==> config.mk <==
export PLATFORM = asap7
export DESIGN_NAME = fetch_seq
export DESIGN_NICKNAME = d
export VERILOG_FILES = /design/src/rtl/fetch_pkg.sv /design/src/rtl/target_lut.sv /design/src/rtl/fetch_seq.sv
export SDC_FILE = /design/constraint.sdc
export NUM_CORES = 1
export LEC_CHECK = 0
export BUFFER_PORTS_ARGS = -buffer_cell BUFx2_ASAP7_75t_R
export CORE_AREA = 1 1 19.9 20.1
export CORNER = BC
export DETAILED_ROUTE_END_ITERATION = 16
export DIE_AREA = 0 0 20.9 21.1
export SYNTH_ARGS = -nofsm -noshare
export SYNTH_HDL_FRONTEND = slang
export SYNTH_SLANG_ARGS = --single-unit
==> constraint.sdc <==
# times in ps, capacitances in fF
create_clock -name CLK -period 380 [get_ports CLK]
set_input_delay 38 -clock CLK [delete_from_list [all_inputs] [get_ports CLK]]
set_output_delay 38 -clock CLK [all_outputs]
set_load 5 [all_outputs]
==> src/rtl/fetch_pkg.sv <==
// fetch_pkg: shared types and helpers for the fetch sequencer.
//   fetch_state_e   - sequencer FSM state (run / halted)
//   DEFAULT_HALT_OP - default instruction encoding that halts the core
//   next_pc()       - next-pc selection: jump, then relative branch, then +1
package fetch_pkg;

   typedef enum logic {
      StRun,
      StHalted
   } fetch_state_e;

   localparam logic [8:0] DEFAULT_HALT_OP = 9'h1FF;

   // Widest PC the helper supports; callers zero-extend in and truncate out,
   // which gives the modulo-2**AW wrap for relative branches.
   localparam int unsigned MAX_AW = 32;

   function automatic logic [MAX_AW-1:0] next_pc(input logic [MAX_AW-1:0] pc,
                                                 input logic              jump,
                                                 input logic              branch,
                                                 input logic [MAX_AW-1:0] target);
      if (jump) begin
         return target;
      end else if (branch) begin
         return pc + target;
      end else begin
         return pc + MAX_AW'(1);
      end
   endfunction

endpackage

==> src/rtl/target_lut.sv <==
// target_lut: programmable jump/branch target table.
//   CLK   - clock, posedge
//   we    - write enable
//   waddr - write index
//   wdata - write data
//   raddr - read index
//   rdata - combinational read data (old value on same-cycle write)
// Contents have no reset so they survive a sequencer restart.
module target_lut #(
   parameter int unsigned AW = 10,
   parameter int unsigned TW = 4
) (
   input  logic          CLK,
   input  logic          we,
   input  logic [TW-1:0] waddr,
   input  logic [AW-1:0] wdata,
   input  logic [TW-1:0] raddr,
   output logic [AW-1:0] rdata
);

   logic [AW-1:0] mem [2**TW];

   always_ff @(posedge CLK) begin
      if (we) begin
         mem[waddr] <= wdata;
      end
   end

   assign rdata = mem[raddr];

endmodule

==> src/rtl/fetch_seq.sv <==
// fetch_seq: program counter, jump/branch via target LUT, stall, halt
// detection, cycle and retired-instruction counters.
//   CLK        - clock, posedge
//   start      - asynchronous active-high reset (LUT not cleared)
//   inst_in    - instruction at pc from ROM
//   stall      - hold pc this cycle
//   jump_en    - pc <= lut[tgt_idx]
//   branch_en  - pc <= pc + lut[tgt_idx]
//   tgt_idx    - LUT index for jump/branch
//   lut_we, lut_waddr, lut_wdata - LUT write port (active in any state)
//   pc         - program counter / ROM address
//   halt       - sticky halted flag (registered)
//   cycle_ct   - saturating count of RUN cycles
//   retired_ct - saturating count of retired instructions
module fetch_seq
   import fetch_pkg::*;
#(
   parameter int unsigned    AW      = 10,
   parameter int unsigned    IW      = 9,
   parameter int unsigned    TW      = 4,
   parameter int unsigned    CW      = 16,
   parameter logic [IW-1:0]  HALT_OP = DEFAULT_HALT_OP
) (
   input  logic          CLK,
   input  logic          start,
   input  logic [IW-1:0] inst_in,
   input  logic          stall,
   input  logic          jump_en,
   input  logic          branch_en,
   input  logic [TW-1:0] tgt_idx,
   input  logic          lut_we,
   input  logic [TW-1:0] lut_waddr,
   input  logic [AW-1:0] lut_wdata,
   output logic [AW-1:0] pc,
   output logic          halt,
   output logic [CW-1:0] cycle_ct,
   output logic [CW-1:0] retired_ct
);

   localparam logic [AW-1:0] PC_MAX = '1;
   localparam logic [CW-1:0] CT_MAX = '1;

   fetch_state_e  state;
   logic [AW-1:0] lut_rdata;
   logic [AW-1:0] pc_next;
   logic          seq_end;

   target_lut #(
      .AW (AW),
      .TW (TW)
   ) u_target_lut (
      .CLK   (CLK),
      .we    (lut_we),
      .waddr (lut_waddr),
      .wdata (lut_wdata),
      .raddr (tgt_idx),
      .rdata (lut_rdata)
   );

   assign pc_next = AW'(next_pc(MAX_AW'(pc), jump_en, branch_en, MAX_AW'(lut_rdata)));

   // Sequential fetch off the top of the address space halts instead of wrapping.
   assign seq_end = !jump_en && !branch_en && (pc == PC_MAX);

   always_ff @(posedge CLK or posedge start) begin
      if (start) begin
         state      <= StRun;
         pc         <= '0;
         halt       <= 1'b0;
         cycle_ct   <= '0;
         retired_ct <= '0;
      end else if (state == StRun) begin
         if (cycle_ct != CT_MAX) begin
            cycle_ct <= cycle_ct + CW'(1);
         end
         if (!stall) begin
            // The halting instruction and the final sequential fetch both retire.
            if (retired_ct != CT_MAX) begin
               retired_ct <= retired_ct + CW'(1);
            end
            if (inst_in == HALT_OP || seq_end) begin
               state <= StHalted;
               halt  <= 1'b1;
            end else begin
               pc <= pc_next;
            end
         end
      end
   end

endmodule
==> reports/metrics.csv, run 1 <==
stage;metric;value;unit
outcome;status;complete, but fails checks;
outcome;violated checks;hold timing;
yosys;Syn Area/Cell;0.131;um2
yosys;count of unique library cells instantiated by Yosys;43;
global_route;largest net degree at the start of global routing;45;
routing;Initial DRT Pass Iterations;3;
routing;remaining antenna violation count;0;
worst_setup_path;Slowest-stage cell, CP;DFFASRHQNx1;
sta;Setup Skew;6.14;ps
yosys;Compound-Gate Fraction of Synth Area;0.250;
yosys;top_reg_cell synth;DFFHQNx1;
clock_network;CTS tree;built;
global_route;GRT Resource Usage Total;0.0838;
yosys;largest family of logic cells by synthesized area;compound AO/OA/AOI/OAI gates;
yosys;xor/xnor share of the synthesized area;0.0310;
routing;via/cell ratio;7.23;
placed_design;dpl cell area;157;um2
worst_setup_path;WP buf/inv;0;
finish;Nets;1280;
sta;Least-Margin Pin Slew;156;ps
floorplan;initial cell density of the core;0.422;
placed_design;routability cong.;0.561;
routing;M2 wire length;1.39;mm
worst_setup_path;crit path max fanout;4;
sta;unrepaired setup endpoints after global routing;false;
yosys;Seq/Total Area, Yosys;0.421;
sta;worst hold margin;-2.91;ps
finish;fin area;165;um2
run;Max Cap Violations;0;
sta;Slew HR;0.513;
yosys;Synth Cell Area;150;um2
worst_setup_path;crit-path cells;OR3x1, OR4x1, OR5x1, OR4x1, NAND2x1, OR4x1, OR2x2, OR3x1, NOR2x1, AND5x1, AOI21x1;
yosys;post-synthesis simple-gate area fraction;0.223;
worst_setup_path;CP max stage delay;48;ps
floorplan;io pins;76;
clock_network;CTS Sinks;204;
yosys;Syn Inst Count;1148;
clock_network;Clk pin slew, worst setup/hold paths;12;ps
worst_setup_path;Top cell by count, worst path;OR4x1;
sta;Tmin final;316;ps
finish;Layout area overhead;9.56;%
worst_setup_path;critical path class;reg2reg;
sta;Achievable Freq;3170;MHz
yosys;Synth top cells by count;DFFHQNx1, AO21x1, NAND2x1;
yosys;area share of fa/ha/maj cells after synthesis;0.00262;
global_route;vias in the first global route;9318;
floorplan;die height;21.1;um
power;Tot Pwr;2.41;mW
sta;Fin. Hold Viols;2;
yosys;most frequent cell after synthesis;DFFHQNx1;
power;Pleak;97.4;nW
routing;DR WL/cell;2.22;um
finish;layout cell share with drive strength beyond 1;0.318;
routing;final WL;3.13;mm
routing;M3 routed WL;1.47;mm
clock_network;worst-skew pair later-pin latency;74;ps
worst_setup_path;CP required;437;ps
finish;Antenna Cells;0;
yosys;area share of the largest cell type after synthesis;0.310;
clock_network;Max Root-Sink Buffers;3;
clock_network;H-tree depth;1;
hold_path;Hold Path Class;in2async;
placed_design;# port buffers;75;
power;peak supply drop;0.00446;V
yosys;Yosys top cell by area;DFFHQNx1;
floorplan;die footprint;441;um2
routing;vias;10200;
yosys;Warnings, synthesis;1;
placed_design;dpl cells;1344;
routing;iteration-0 DRC count of the detailed router;204;
worst_setup_path;CP Launch Type;register;
sta;Final Max Slew Viols;0;
sta;final period utilization;0.831;
routing;M4 routed WL;204;um
yosys;flops & latches, synth;204;
floorplan;core box area;356;um2
placed_design;DP Wirelength;2.13;mm
worst_setup_path;critical path data arrival time;372;ps
finish;fin cells;1406;
yosys;Area contributors post-synth;DFFHQNx1, DFFASRHQNx1, AO21x1, NAND2x1, OA21x2;
clock_network;TritonCTS Buffers;26;
sta;sum of negative setup slack;0;ps
clock_network;setup bufs post-CTS;0;
routing;DRC;0;
global_route;Congestion Overflow GR;0;
worst_setup_path;endpoint class of the critical path;register;
clock_network;root buf cell;BUFx4;
sta;Setup-failing EPs final;0;
worst_setup_path;Worst path top cell family by delay;simple AND/OR/NAND/NOR gates;
floorplan;Cell Rows;70;
power;PD cells;14600;mW/mm2
global_route;global-route wire length before repair;4.86;mm
floorplan;Die W;20.9;um
yosys;fraction of registers with async set or reset after synthesis;0.216;
[per-layer routing]
| layer | global-route usage | vias to the layer above | share of wire |
|---|---|---|---|
| M3 | 0.166 | 408 | 0.47 |
| M1 | - | 4020 | - |
| M2 | 0.212 | 5683 | 0.45 |
| M5 | 0.0136 | 0 | 0.018 |
| M4 | 0.0167 | 53 | 0.065 |
| M6 | 0 | 0 | 0 |
| M7 | 0 | - | 0 |
[sequential cells by signal, indices dropped and copies added, names as in the netlist]
signal / flops
u_target_lut.mem: 160
cycle_ct: 16
retired_ct: 16
pc: 10
halt: 1
state: 1
[report_power, final]
group | internal (mW) | switching, mW
sequential | 0.996 | 0.111
clock | 0.421 | 0.305
combinational | 0.340 | 0.242
[tightest hold or removal path: stages]
cell and delay, ps:
BUFx2 10, BUFx2 12, INVx1 5, BUFx3 30
[worst paths after layout]
kind	startpoint	endpoint	slack (ps)	depth (start not counted)
worst max-delay path	cycle_ct[9]	cycle_ct[13]	64	11
worst min-delay path	start	cycle_ct[14]	-3	4
worst max register to register	cycle_ct[9]	cycle_ct[13]	64	11
worst min register to register	halt	halt	37	1
max in group asynchronous	start	retired_ct[3]	336	4
min in group CLK	lut_wdata[9]	u_target_lut.mem[15][9]	8	3
[cell families after synthesis]
group                      after synthesis
AOI/OAI and AO/OA                      357
xor gates and xnor gates                29
adders and majority gates                3
buffers and inverters                  177
DFF                                    204
other                                    1
and+or+nand+nor                        377
[what timing repair did]
item | 4_1_cts | 5_1_grt
hold buffers | 15 | 0
gates resized for setup | 0 | 0
hold endpoints to repair | 117 | 0
[cell type report]
class	instances	area [um2]
clock buffer	44	6.44
clock inverter	3	0.219
fill	1842	191
inverter	96	4.24
multi-input combinational	766	76.2
sequential	204	63.3
tap	140	4.08
tie	44	1.92
timing repair buffer	109	8.40
[stage by stage]
step / worst slack, ps / utilization
after floorplan: 66.0 / -
final: 64.1 / 0.463
after CTS: 62.8 / 0.463
after global routing: 53.5 / 0.463
after detailed placement: 20.5 / 0.441
after global placement: 22.6 / 0.441
[placed cells by master, fill, tap and decap left out, drive strengths merged, types with 36 or more instances in the layout]
| cell | count |
|---|---|
| OA21 | 90 |
| DFFASRHQN | 44 |
| NOR2 | 90 |
| NAND2 | 126 |
| DFFHQN | 160 |
| TIEHI | 44 |
| AO21 | 154 |
| OA211 | 36 |
| BUF | 153 |
| AND2 | 67 |
| OR3 | 38 |
| INV | 99 |
Note: power is estimated with default switching activity, not from simulation.
==> run 2: changes to the inputs <==
Clock period 380 ps to 300 ps, I/O delays scaled along.
==> run 2 against run 1 <==
  * The run now ends clean
  * Critical path depth grew 1
  * Combinational power grew 36%
  * Via count increased by 2.9%
  * Count of clock-buffer cells in the layout is 5 lower
  * Clock skew down 1.2 ps
  * Highest routed layer unchanged
==> reports/metrics.csv, run 2 (same netlist as run 1, synthesis figures left out) <==
stage;metric;value;unit;change
worst_setup_path;critical path class;reg2reg;;
finish;fin cells;1482;;+5.4%
routing;final WL;3.17;mm;+1.3%
finish;Multi-input gate area;76.3;um2;about the same
routing;via/cell ratio;7.06;;-2.3%
finish;max reg flops;160;;unchanged
floorplan;Cell Rows;70;;unchanged
routing;DRC;0;;unchanged
routing;M3 routed WL;1.54;mm;+4.5%
floorplan;io pins;76;;unchanged
power;Tot Pwr;3.03;mW;+26%
global_route;Congestion Overflow GR;0;;unchanged
sta;Fin. Hold Viols;0;;-2
sta;unrepaired setup endpoints after global routing;false;;
sta;final period utilization;0.982;;+0.151
sta;sum of negative setup slack;0;ps;unchanged
finish;most common cell after layout, fill and taps aside;DFFHQNx1;;
placed_design;routability cong.;0.563;;+0.30%
worst_setup_path;crit path max fanout;4;;unchanged
global_route;GRT Resource Usage Total;0.0849;;+0.00110
sta;Achievable Freq;3390;MHz;+7.2%
clock_network;H-tree depth;1;;unchanged
sta;Tmin final;295;ps;-21.3 ps
finish;Antenna Cells;0;;unchanged
finish;layout cell share with drive strength beyond 1;0.358;;+0.0401
placed_design;dpl cells;1413;;+5.1%
worst_setup_path;critical path data arrival time;352;ps;-20 ps
routing;M4 routed WL;231;um;+13%
global_route;largest net degree at the start of global routing;45;;unchanged
clock_network;root buf cell;BUFx4;;
routing;iteration-0 DRC count of the detailed router;172;;-16%
worst_setup_path;CP Launch Type;register;;
finish;most frequent cells in the layout;DFFHQNx1, AO21x1, NAND2x1;;
routing;remaining antenna violation count;0;;unchanged
routing;vias;10500;;+2.9%
global_route;vias in the first global route;9446;;+1.4%
run;Max Cap Violations;0;;unchanged
clock_network;worst-skew pair later-pin latency;73;ps;about the same
clock_network;TritonCTS Buffers;25;;-3.8%
placed_design;DP Wirelength;2.22;mm;+4.1%
hold_path;Hold Path Class;in2reg;;
finish;Layout area overhead;14.0;%;
outcome;status;finished, final reports clean;;
clock_network;Max Root-Sink Buffers;3;;unchanged
sta;Least-Margin Pin Slew;154;ps;-1.97 ps
routing;Initial DRT Pass Iterations;4;;+1
power;Pleak;104;nW;+6.5%
worst_setup_path;CP required;357;ps;-79 ps
clock_network;CTS tree;built;;
clock_network;CTS Sinks;204;;unchanged
power;PD cells;17700;mW/mm2;+21%
finish;largest registers;u_target_lut.mem: 160 flops, cycle_ct: 16 flops, retired_ct: 16 flops;;
worst_setup_path;endpoint class of the critical path;register;;
global_route;global-route wire length before repair;4.90;mm;+0.86%
sta;Final Max Slew Viols;0;;unchanged
finish;register area;63.3;um2;unchanged
floorplan;Die W;20.9;um;unchanged
sta;worst setup margin;5.40;ps;-58.7 ps
clock_network;Clk pin slew, worst setup/hold paths;11;ps;about the same
finish;fillers;1818;;-1.3%
finish;Core Util, Final;0.482;;+0.0189
power;peak supply drop;0.00463;V;+3.8%
sta;Setup-failing EPs final;0;;unchanged
floorplan;initial cell density of the core;0.422;;unchanged
floorplan;die height;21.1;um;unchanged
finish;Most flops, register;u_target_lut.mem;;
routing;M2 wire length;1.33;mm;-4.4%
floorplan;die footprint;441;um2;unchanged
placed_design;Place WS;-32.2;ps;-52.8 ps
sta;Setup Skew;4.98;ps;-1.16 ps
routing;DR WL/cell;2.14;um;-3.9%
finish;fin area;172;um2;+4.1%
sta;worst hold margin;2.55;ps;+5.46 ps
floorplan;core box area;356;um2;unchanged
placed_design;# port buffers;75;;unchanged
sta;Slew HR;0.519;;+0.00615
placed_design;dpl cell area;164;um2;+4.3%
finish;Nets;1359;;+6.2%
run 2: worst max-delay path, stage by stage, from the launching register on:
cell and delay, ps:
DFFHQNx1 41, AND2x2 16, AO21x1 15, AOI221x1 15
AO222x2 37, MAJx2 26, MAJx2 22, AO32x1 23
AO21x2 22, BUFx6f 15, NAND2x1 9, OA211x2 20
AND3x1 17
run 2: per-layer routing:
metal	global-route usage	part of all wire	vias to the layer above
M6	0	0	0
M7	0	0	-
M2	0.206	0.42	5838
M3	0.174	0.49	394
M4	0.0179	0.073	56
M5	0.0149	0.020	0
M1	-	-	4175
run 2: final timing paths:
| kind | start | endpoint | slack, ps | cells after the start |
|---|---|---|---|---|
| worst min register to register | halt | halt | 38 | 1 |
| worst max register to register | u_target_lut.mem[15][0] | pc[8] | 5 | 12 |
| worst max-delay path | u_target_lut.mem[15][0] | pc[8] | 5 | 12 |
| max in group asynchronous | start | retired_ct[9] | 256 | 5 |
| worst min-delay path | lut_wdata[5] | u_target_lut.mem[13][5] | 3 | 3 |
| min in group asynchronous | start | cycle_ct[14] | 5 | 5 |
run 2: power by group:
part | internal [mW] | switching (mW) | total (mW)
registers | 1.26 | 0.141 | 1.40
logic | 0.478 | 0.317 | 0.794
clock network | 0.459 | 0.374 | 0.833
total | 2.20 | 0.831 | 3.03
run 2: final cells by class:
class,count,share of cell area
Sequential cell,204,0.369
Clock inverter,4,0.00136
Tie cell,44,0.0112
Multi-Input combinational cell,766,0.444
Timing Repair Buffer,189,0.0928
Inverter,96,0.0247
Tap cell,140,0.0238
Clock buffer,39,0.0325
run 2: timing repair:
action | in CTS | in global routing
endpoints found under the setup margin | 0 | 4
hold endpoints to repair | 208 | 3
setup buffers | 0 | 3
hold buffers | 21 | 2
resized for setup | 0 | 2
==> run 3: changes to the inputs <==
Settings changed: CTS_BUF_LIST set to BUFx8_ASAP7_75t_R BUFx16f_ASAP7_75t_R, TNS_END_PERCENT set to 1.
==> run 3 against run 2 <==
  * Combinational power is essentially flat
  * Global-route usage barely moved
  * Cell count fell by 0.54%
  * Register-to-register slack got worse by 2 ps
  * Routed wire length increased by 0.32%
  * Fmax down 0.57%
  * First-iteration DRC count increased by 20%
  * Clock power increased by 7.2%
  * Core utilization fell by 0.15 points
  * Die area did not move
  * Sequential share of layout area is 0.12 points higher
  * Power is 2.1% higher
  * Critical endpoint is now pc[9]
  * Highest routed layer unchanged
==> reports/metrics.csv, run 3 (same netlist as run 1, synthesis figures left out) <==
stage;metric;value;unit;change
sta;Least-Margin Pin Slew;156;ps;+2.00 ps
worst_setup_path;reg2reg setup slack;4;ps;-2 ps
placed_design;dpl cells;1410;;-0.21%
sta;Tmin final;296;ps;+1.70 ps
finish;largest registers;u_target_lut.mem: 160 flops, cycle_ct: 16 flops, retired_ct: 16 flops;;
routing;via/cell ratio;7.07;;+0.20%
worst_setup_path;Top cell by count, worst path;MAJx2;;
floorplan;Cell Rows;70;;unchanged
placed_design;# port buffers;75;;unchanged
placed_design;routability cong.;0.558;;-0.83%
sta;Achievable Freq;3370;MHz;-0.57%
finish;fin cells;1474;;-0.54%
finish;layout cell share with drive strength beyond 1;0.349;;-0.00909
sta;Setup-failing EPs final;0;;unchanged
routing;Initial DRT Pass Iterations;4;;unchanged
clock_network;CTS Sinks;204;;unchanged
global_route;vias in the first global route;9484;;+0.40%
finish;most frequent cells in the layout;DFFHQNx1, AO21x1, NAND2x1;;
clock_network;H-tree depth;1;;unchanged
sta;Fin. Hold Viols;0;;unchanged
routing;DR WL/cell;2.16;um;+0.86%
placed_design;DP Wirelength;2.23;mm;+0.28%
clock_network;Clk pin slew, worst setup/hold paths;11;ps;about the same
sta;final period utilization;0.988;;+0.00565
finish;most common cell after layout, fill and taps aside;DFFHQNx1;;
floorplan;initial cell density of the core;0.422;;unchanged
hold_path;Hold Path Class;in2reg;;
worst_setup_path;endpoint class of the critical path;register;;
sta;unrepaired setup endpoints after global routing;true;;
run;Max Cap Violations;0;;unchanged
worst_setup_path;WP buf/inv;0;;-1
power;Pleak;103;nW;-0.17%
power;combinational power share;0.258;;-0.004
power;Clk network pwr share;0.289;;+0.014
outcome;status;finished, final reports clean;;
power;sequential cell fraction of total power;0.454;;-0.009
worst_setup_path;CP max stage delay;41;ps;about the same
power;PD cells;18100;mW/mm2;+2.4%
floorplan;die height;21.1;um;unchanged
finish;Antenna Cells;0;;unchanged
worst_setup_path;CP Launch Type;register;;
finish;max reg flops;160;;unchanged
global_route;global-route wire length before repair;4.95;mm;+1.0%
finish;Nets;1348;;-0.81%
worst_setup_path;critical path data arrival time;353;ps;about the same
clock_network;worst-skew pair later-pin latency;64;ps;-9 ps
clock_network;CTS tree;built;;
worst_setup_path;Worst path top cell family by delay;compound AO/OA/AOI/OAI gates;;
power;peak supply drop;0.00464;V;+0.12%
sta;Slew HR;0.513;;-0.00624
power;Pint;2.25;mW;+2.2%
power;sw frac;0.274;;-0.000817
clock_network;TritonCTS Buffers;25;;unchanged
floorplan;Die W;20.9;um;unchanged
worst_setup_path;Slowest-stage cell, CP;DFFHQNx1;;
floorplan;die footprint;441;um2;unchanged
routing;vias;10400;;-0.34%
worst_setup_path;crit path max fanout;7;;+3
sta;Final Max Slew Viols;0;;unchanged
routing;final WL;3.18;mm;+0.32%
global_route;GRT Resource Usage Total;0.0854;;+0.000438
routing;remaining antenna violation count;0;;unchanged
routing;DRC;0;;unchanged
clock_network;root buf cell;BUFx8;;
placed_design;dpl cell area;163;um2;-0.42%
finish;Core Util, Final;0.480;;-0.00151
routing;iteration-0 DRC count of the detailed router;207;;+20%
worst_setup_path;crit-path cells;NAND2x1, OA211x2, OA33x2, AND3x2, MAJx2, MAJx2, AO32x1, AO21x2, AO21x1, AO221x1, AO222x2;;
clock_network;Max Root-Sink Buffers;3;;unchanged
sta;Setup Skew;4.80;ps;-0.171 ps
power;NetSw;0.846;mW;+1.8%
worst_setup_path;CP required;357;ps;about the same
global_route;Congestion Overflow GR;0;;unchanged
finish;fin area;171;um2;-0.31%
worst_setup_path;critical path class;reg2reg;;
floorplan;io pins;76;;unchanged
finish;Most flops, register;u_target_lut.mem;;
floorplan;core box area;356;um2;unchanged
finish;Layout area overhead;13.7;%;
global_route;largest net degree at the start of global routing;24;;-47%
[run 3: cell count changes in the layout (fill, tap and decap cells not counted), moves of 4 or more]
cell and delta:
INVx1 +7, BUFx6f -7, BUFx2 -16, BUFx4 -4
BUFx3 +5, BUFx8 +11, BUFx4f -5
[run 3: final cells by class]
class                           count  area (um2)
Tie cell                           44        1.92
Multi-Input combinational cell    766        76.3
Sequential cell                   204        63.3
Timing Repair Buffer              178        14.7
Clock inverter                     13       0.744
Inverter                           96        4.24
Tap cell                          140        4.08
Clock buffer                       33        5.77
Fill cell                        1838         185
[run 3: power groups by stage]
stage	clock network (mW)	logic, mW	registers [mW]
2_1_floorplan	0	0.674	1.41
3_3_place_gp	0	0.776	1.43
3_5_place_dp	0	0.780	1.43
4_1_cts	0.904	0.787	1.41
5_1_grt	0.938	0.833	1.41
6_report	0.893	0.797	1.40
[run 3: path summary, 6_finish.rpt]
kind	startpoint	to	cells after the start
max in group asynchronous	start	retired_ct[7]	4
min	lut_wdata[7]	u_target_lut.mem[14][7]	2
max reg2reg	u_target_lut.mem[11][1]	pc[9]	11
min in group asynchronous	start	cycle_ct[14]	3
min reg2reg	halt	halt	1
max	u_target_lut.mem[11][1]	pc[9]	11
[run 3: repair_timing]
item                                    in CTS  in global routing
endpoints found under the setup margin       1                  2
setup buffers                                0                  4
hold buffers                                11                  3
gates resized for setup                      1                  2
hold endpoints to repair                    49                  5
pin swaps                                    0                  3
[run 3: routing by layer]
| metal | GRT usage | wire [um] | vias to the layer above |
|---|---|---|---|
| M7 | 0 | 0 | - |
| M6 | 0 | 0 | 0 |
| M5 | 0.0124 | 53 | 0 |
| M4 | 0.0169 | 224 | 67 |
| M3 | 0.174 | 1530 | 413 |
| M2 | 0.211 | 1370 | 5790 |
| M1 | - | - | 4157 |
[run 3: per-stage QoR]
step / setup TNS (ps) / setup slack, ps / total power [mW] / hold slack, ps
3_3_place_gp: -147 / -35.1 / 2.21 / 37.4
5_1_grt: -2.60 / -2.60 / 3.18 / 0.423
3_5_place_dp: -159 / -39.8 / 2.21 / 37.9
2_1_floorplan: -6.63 / -5.98 / 2.09 / 25.3
6_report: 0 / 3.70 / 3.09 / 1.88
4_1_cts: 0 / 5.69 / 3.10 / 0.0214
